**src/rtl/fib_seq_if.sv**
```systemverilog
// Command/result handshake bundle for fib_seq_engine: valid/ready command
// channel in, registered valid/ready result channel out, plus status.
interface fib_seq_if #(
  parameter int unsigned WIDTH = 8,
  parameter int unsigned CNT_W = 16
);
  logic             cmd_valid;
  logic             cmd_ready;
  logic [1:0]       cmd_op;
  logic [WIDTH-1:0] load_a;
  logic [WIDTH-1:0] load_b;
  logic             out_valid;
  logic             out_ready;
  logic [WIDTH-1:0] out_data;
  logic             ovf;
  logic [CNT_W-1:0] step_cnt;

  modport master (
    output cmd_valid, cmd_op, load_a, load_b, out_ready,
    input  cmd_ready, out_valid, out_data, ovf, step_cnt
  );

  modport slave (
    input  cmd_valid, cmd_op, load_a, load_b, out_ready,
    output cmd_ready, out_valid, out_data, ovf, step_cnt
  );
endinterface

```
**src/rtl/fib_seq_engine.sv**
```systemverilog
// Fibonacci pair engine: PEEK/STEP/LOAD/RESTART commands update (a,b) and
// return the new a through a one-entry registered output stage.
module fib_seq_engine #(
  parameter int unsigned WIDTH    = 8,
  parameter int unsigned CNT_W    = 16,
  parameter int unsigned SEED0    = 0,
  parameter int unsigned SEED1    = 1,
  parameter bit          SATURATE = 1'b0
) (
  input logic     clk,
  input logic     rst,
  fib_seq_if.slave bus
);

  localparam logic [1:0] OpPeek    = 2'b00;
  localparam logic [1:0] OpStep    = 2'b01;
  localparam logic [1:0] OpLoad    = 2'b10;
  localparam logic [1:0] OpRestart = 2'b11;

  localparam logic [WIDTH-1:0] Seed0  = WIDTH'(SEED0);
  localparam logic [WIDTH-1:0] Seed1  = WIDTH'(SEED1);
  localparam logic [CNT_W-1:0] CntMax = {CNT_W{1'b1}};

  logic [WIDTH-1:0] a_q, a_d;
  logic [WIDTH-1:0] b_q, b_d;
  logic             ovf_q, ovf_d;
  logic [CNT_W-1:0] cnt_q, cnt_d;
  logic             out_valid_q, out_valid_d;
  logic [WIDTH-1:0] out_data_q, out_data_d;

  logic             accept;
  logic [WIDTH:0]   sum;

  // A pending beat only blocks new commands while the consumer stalls.
  assign bus.cmd_ready = !out_valid_q || bus.out_ready;
  assign accept        = bus.cmd_valid && bus.cmd_ready;
  assign sum           = {1'b0, a_q} + {1'b0, b_q};

  always_comb begin
    a_d         = a_q;
    b_d         = b_q;
    ovf_d       = ovf_q;
    cnt_d       = cnt_q;
    out_valid_d = out_valid_q;
    out_data_d  = out_data_q;

    if (accept) begin
      case (bus.cmd_op)
        OpPeek: ;
        OpStep: begin
          a_d = b_q;
          if (sum[WIDTH]) begin
            ovf_d = 1'b1;
            b_d   = SATURATE ? {WIDTH{1'b1}} : sum[WIDTH-1:0];
          end else begin
            b_d = sum[WIDTH-1:0];
          end
          if (cnt_q != CntMax) cnt_d = cnt_q + 1'b1;
        end
        OpLoad: begin
          a_d   = bus.load_a;
          b_d   = bus.load_b;
          ovf_d = 1'b0;
          cnt_d = '0;
        end
        OpRestart: begin
          a_d   = Seed0;
          b_d   = Seed1;
          ovf_d = 1'b0;
          cnt_d = '0;
        end
        default: ;
      endcase
      out_data_d  = a_d;
      out_valid_d = 1'b1;
    end else if (out_valid_q && bus.out_ready) begin
      out_valid_d = 1'b0;
    end
  end

  always_ff @(posedge clk) begin
    if (rst) begin
      a_q         <= Seed0;
      b_q         <= Seed1;
      ovf_q       <= 1'b0;
      cnt_q       <= '0;
      out_valid_q <= 1'b0;
      out_data_q  <= '0;
    end else begin
      a_q         <= a_d;
      b_q         <= b_d;
      ovf_q       <= ovf_d;
      cnt_q       <= cnt_d;
      out_valid_q <= out_valid_d;
      out_data_q  <= out_data_d;
    end
  end

  assign bus.out_valid = out_valid_q;
  assign bus.out_data  = out_data_q;
  assign bus.ovf       = ovf_q;
  assign bus.step_cnt  = cnt_q;

endmodule

```
**src/flat_wrapper.sv**
```systemverilog
// flat-port wrapper written by rule: the top's interface ports become plain ports
module fib_seq_engine_flat 
#(
  parameter int unsigned WIDTH    = 8,
  parameter int unsigned CNT_W    = 16,
  parameter int unsigned SEED0    = 0,
  parameter int unsigned SEED1    = 1,
  parameter bit          SATURATE = 1'b0
)
  (clk, rst, bus_cmd_valid, bus_cmd_op, bus_load_a, bus_load_b, bus_out_ready, bus_cmd_ready, bus_out_valid, bus_out_data, bus_ovf, bus_step_cnt);
  fib_seq_if #(.WIDTH(WIDTH), .CNT_W(CNT_W)) bus_i ();
  input logic clk;
  input logic rst;
  input wire logic [$bits(bus_i.cmd_valid)-1:0] bus_cmd_valid;
  input wire logic [$bits(bus_i.cmd_op)-1:0] bus_cmd_op;
  input wire logic [$bits(bus_i.load_a)-1:0] bus_load_a;
  input wire logic [$bits(bus_i.load_b)-1:0] bus_load_b;
  input wire logic [$bits(bus_i.out_ready)-1:0] bus_out_ready;
  output wire logic [$bits(bus_i.cmd_ready)-1:0] bus_cmd_ready;
  output wire logic [$bits(bus_i.out_valid)-1:0] bus_out_valid;
  output wire logic [$bits(bus_i.out_data)-1:0] bus_out_data;
  output wire logic [$bits(bus_i.ovf)-1:0] bus_ovf;
  output wire logic [$bits(bus_i.step_cnt)-1:0] bus_step_cnt;
  assign bus_i.cmd_valid = bus_cmd_valid;
  assign bus_i.cmd_op = bus_cmd_op;
  assign bus_i.load_a = bus_load_a;
  assign bus_i.load_b = bus_load_b;
  assign bus_i.out_ready = bus_out_ready;
  assign bus_cmd_ready = bus_i.cmd_ready;
  assign bus_out_valid = bus_i.out_valid;
  assign bus_out_data = bus_i.out_data;
  assign bus_ovf = bus_i.ovf;
  assign bus_step_cnt = bus_i.step_cnt;
  fib_seq_engine #(.WIDTH(WIDTH), .CNT_W(CNT_W), .SEED0(SEED0), .SEED1(SEED1), .SATURATE(SATURATE)) u_core (.clk(clk), .rst(rst), .bus(bus_i));
endmodule
```
**config.mk**
```make
export PLATFORM = asap7
export DESIGN_NAME = fib_seq_engine_flat
export DESIGN_NICKNAME = d
export VERILOG_FILES = /design/src/rtl/fib_seq_if.sv /design/src/rtl/fib_seq_engine.sv /design/src/flat_wrapper.sv
export SDC_FILE = /design/constraint.sdc
export NUM_CORES = 1
export LEC_CHECK = 0
export BUFFER_PORTS_ARGS = -buffer_cell BUFx2_ASAP7_75t_R
export CAP_MARGIN = 10
export CORE_AREA = 1.5 1.5 9.8 10
export CORNER = BC
export CTS_BUF_LIST = BUFx8_ASAP7_75t_R BUFx16f_ASAP7_75t_R
export DETAILED_ROUTE_END_ITERATION = 12
export DIE_AREA = 0 0 11.3 11.5
export MAX_ROUTING_LAYER = M5
export PLACE_DENSITY = 0.71
export SYNTH_ARGS = -nofsm -noshare
export SYNTH_HDL_FRONTEND = slang
export SYNTH_SLANG_ARGS = --single-unit
```
**constraint.sdc**
```tcl
# times in ps, capacitances in fF
create_clock -name clk -period 290 [get_ports clk]
set_input_delay 58 -clock clk [delete_from_list [all_inputs] [get_ports clk]]
set_output_delay 58 -clock clk [all_outputs]
set_load 3 [all_outputs]
```
Word level (Yosys, flattened, before mapping):

Cells that the tools add are included.

* $add $sub $neg: 2
* eq/ne operators: 6
* muxes and demuxes: 8
* reduce and logical (&&, ||, !) cells: 11

Operators by type and width (number)
* 8-bit case mux with 3 select lines: 2
* 16-bit case mux with 2 select lines: 1
* 16-bit by 1-bit adder with 16-bit output (second input constant): 1
* 16-bit 2-to-1 mux: 1
* 16-bit != test (second input constant): 1
* 8-bit by 8-bit adder with 9-bit output: 1
* 3-bit AND reduction: 2
* 2-bit equality test (second input constant): 2
* 2-bit by 1-bit != test with 1-bit output (second input constant): 2
* 2-bit nonzero test: 2
* 1-bit 2-to-1 mux: 3
* 3-bit nonzero test: 1
* 2-bit by 1-bit equality test with 1-bit output (second input constant): 1
* 1-bit logical AND: 2
* 1-bit case mux with 2 select lines: 1
* 2-bit AND reduction: 1
* 2-bit OR reduction: 1
* 1-bit zero test: 1
* 1-bit logical OR: 1

* flip-flop bits (word level): 34
* output and inout bits: 27
* logic and storage cells: 32

Logic depth before layout (Yosys ltp):

* depth in word-level cells: 4
* depth in mapped cells: 9
* mapped depth without buffers: 9

Worst setup path before layout:

No wires, ideal clock.

* path kind: reg2reg
* from: register u_core.cnt_q[2], in the netlist u_core.bus.step_cnt[2]
* to: register u_core.cnt_q[8], in the netlist u_core.bus.step_cnt[8]
* library setup time: 15.3 ps
* data arrival time: 215.7 ps
* data required time: 274.7 ps
* slack: 59.0 ps
* stages on the path, launching flop included: 8
* path buffers: 0
* period minus slack after synthesis: 231.0 ps
* cell sequence: DFFHQNx1 OR4x1 OR5x2 NOR2x2 AO21x2 OR5x1 XNOR2x2 NOR2x2

* word-level cells in the longest chain between the ends: 3
* elaborated cells on any way between the ends: 6
* classes of those cells: add/sub (1); eq/ne (2); mux (2); reduce/logical (1)

Ends and longest elaborated chain
* start, declared: RTL line fib_seq_engine.sv:27 `logic [CNT_W-1:0] cnt_q, cnt_d;`
* start signal, assigned: RTL line fib_seq_engine.sv:93 `cnt_q <= cnt_d;`
* 16-bit by 1-bit adder with 16-bit output / 16-bit != test (equally long branches): RTL line fib_seq_engine.sv:58 `if (cnt_q != CntMax) cnt_d = cnt_q + 1'b1;`
* 16-bit 2-to-1 mux / 2-bit by 1-bit != test with 1-bit output (equally long branches)
* 16-bit case mux with 2 select lines / 3-bit AND reduction (equally long branches)

Parallel ways exist; a longest one is shown, timed or not. The select of a mux whose other input is x is not followed.
A chain may end at the register's enable or synchronous reset.

Worst setup path after layout:

* from: register u_core.cnt_q[4], in the netlist u_core.bus.step_cnt[4]
* to: register u_core.cnt_q[14], in the netlist u_core.bus.step_cnt[14]

Same word-level chain as after synthesis.

==> out/results.txt <==
Kind of critical path: reg2reg
DRT antenna net count: 0
Synth unique cells: 37
Dpl cell area: 35.9 um^2
I/O Buffers: 48
Final Core Density: 53.9%
Cells after synthesis: 250
Startpoint Class: flop
Area leader, netlist: DFFHQNx1
CTS tree: built
Post-DP HPWL: 472 um
I/O pin cnt: 49
Clock Root Buffer: BUFx8
Fillers: 410
RSZ-0062 raised after global routing: no
Status: complete, no violations
Core footprint: 69.2 um^2
Max-slew violation count: 0
Initial drt markers: 66
Grt ovf: 0
Placement Rows: 31
MaxCap Viol Count: 0
Final Hold Vio Count: 0
Routability cong.: 0.539
Residual DRC: 0
Height of the die: 11.5 um
Synth-to-layout area growth: 17.8%
First-pass GRT wire length: 1.03 mm
Final #Nets: 314
Ys flop type: DFFHQNx1
Period utilisation layout: 82.6%
Worst EP arrival: 272 ps
Tot GR Track Use: 7.89%
Static Leak: 23.0 nW
DRT Pass-1 Iters: 3
Die W: 11.3 um
Fin Clk Skew: 2.42 ps
Ys async rst share: 0%
Slew margin rel.: 76.1%
Worst Path Max Fanout: 10
Via-per-instance ratio: 6.81
Resized Gates After CTS: 0
Reg clk slew, reported paths: 11 ps
Max H-tree Level: 2
Vias in the first global route: 2327
Die area: 130 um^2
Count leader, synth: INVx1
Syn nets: 273
Synth top area cells: DFFHQNx1 (31%), AO221x1 (7.8%), OA211x2 (7.4%), XNOR2x2 (6.1%), INVx1 (5.4%)
Synth top cells by count: INVx1 (39), DFFHQNx1 (34), OA211x2 (20), AO221x1 (17)
# hold bufs at CTS: 0
Later-pin clock latency in the skew report: 37 ps
Setup crit end kind: flop
Synth warnings: 1
Largest net degree at the start of global routing: 19
Setup TNS: 0 ps
Worst path required time: 322 ps
Mapped Area: 31.6 um^2
Starting Density: 45.8%
Total clock sinks: 34
Post-CTS setup buffers: 0
Wire per inst: 1.80 um
TritonCTS Buffers: 5
Setup Viol. Count Final: 0
Routed vias: 2412
Finished Cell Area: 37.3 um^2
Share of cells above drive strength 1: 45.2%
Antenna Cells: 0
Clock period minus final worst setup slack: 240 ps
Total power divided by cell area: 12900 nW/um^2
Yosys reg bits: 34
Maximum vdd drop: 2.78 mV
Clock Path Buffers: 2
Final wirelength: 638 um
Yosys top cell area share: 31.3%
Syn Area/Cell: 0.127 um^2
Fmax: 4170 MHz
Class of the worst hold path: reg2reg
Post-synthesis sequential area ratio: 31.3%
Slew @ Worst Pin: 76.6 ps
cell families after synthesis:
family / count (synthesis) / share of synthesized area (%)
adder cells (fa/ha/maj): 5 / 2.30
AND/OR/NAND/NOR: 62 / 19.2
flip-flops: 34 / 31.3
XOR/XNOR: 15 / 7.65
buffers and inverters: 56 / 9.59
AO/OA/AOI/OAI: 78 / 29.9
final cells by class:
class | instances | area (um^2) | share of cell area [%]
flip-flops and latches | 34 | 9.91 | 26.6
well taps | 62 | 1.81 | 4.85
repair buffers | 50 | 3.67 | 9.86
inverters | 40 | 1.78 | 4.77
clock buffers | 8 | 1.40 | 3.76
multi-input cells | 160 | 18.7 | 50.2
sequential cells by signal, indices dropped and copies added, names as in the netlist:
name	cells
u_core.bus.ovf	1
u_core.b_q	8
u_core.bus.out_valid	1
u_core.bus.out_data	8
u_core.bus.step_cnt	16
per-stage QoR:
stage | power, mW | worst slack, ps | hold slack [ps] | instances
global placement | 0.299 | 53.4 | 36.4 | 346
CTS | 0.483 | 52.4 | 36.8 | 354
detailed placement | 0.299 | 51.4 | 36.5 | 346
finish | 0.482 | 50.3 | 36.4 | 354
floorplan | 0.284 | 59.0 | 35.3 | 250
global route | 0.493 | 44.8 | 38.0 | 354
worst max-delay path, stage by stage (launching register included):
cell and delay [ps]:
DFFHQNx1 47, OR4x1 38, OR5x2 52, NOR2x2 12
OR3x1 32, OR5x1 25, AND3x2 22, INVx3 4
final timing paths:
check,start,endpoint,slack [ps],cells after the start
setup / recovery,u_core.bus.step_cnt[4],u_core.bus.step_cnt[14],50,7
hold / removal,u_core.bus.ovf,u_core.bus.ovf,36,1
setup reg to reg,u_core.bus.step_cnt[4],u_core.bus.step_cnt[14],50,7
hold reg to reg,u_core.bus.ovf,u_core.bus.ovf,36,1
report_power, final:
group	switching [mW]	internal, mW
Combinational	0.0419	0.0508
Clock	0.0639	0.124
Sequential	0.0138	0.187
Total	0.120	0.362
placed cells by master, fill, tap and decap left out, drive strengths merged:
master  netlist  layout
AND2          4       4
AND3          4       4
AO21         15      15
AO221        17      17
AOI21         9       9
AOI211        2       2
AOI221        2       2
BUF          16      58
DFFHQN       34      34
FA            1       1
INV          40      40
MAJ           4       4
NAND2         9       9
NOR2         12      12
OA21          8       8
OA211        20      20
OA22          2       2
OA222         1       1
OAI21         2       2
OR2           7       7
OR3          13      13
OR4           9       9
OR5           4       4
XNOR2        13      13
XOR2          2       2
layer usage:
layer  routed length (um)  share of wire [%]  global-route usage, %
M2                    244                 38                   12.8
M3                    311                 49                   11.9
M4                     49                7.7                   2.42
M5                     32                5.0                   2.42
M6                      0                  0                      -
M7                      0                  0                      -
Power figures use the tool's default switching activity.
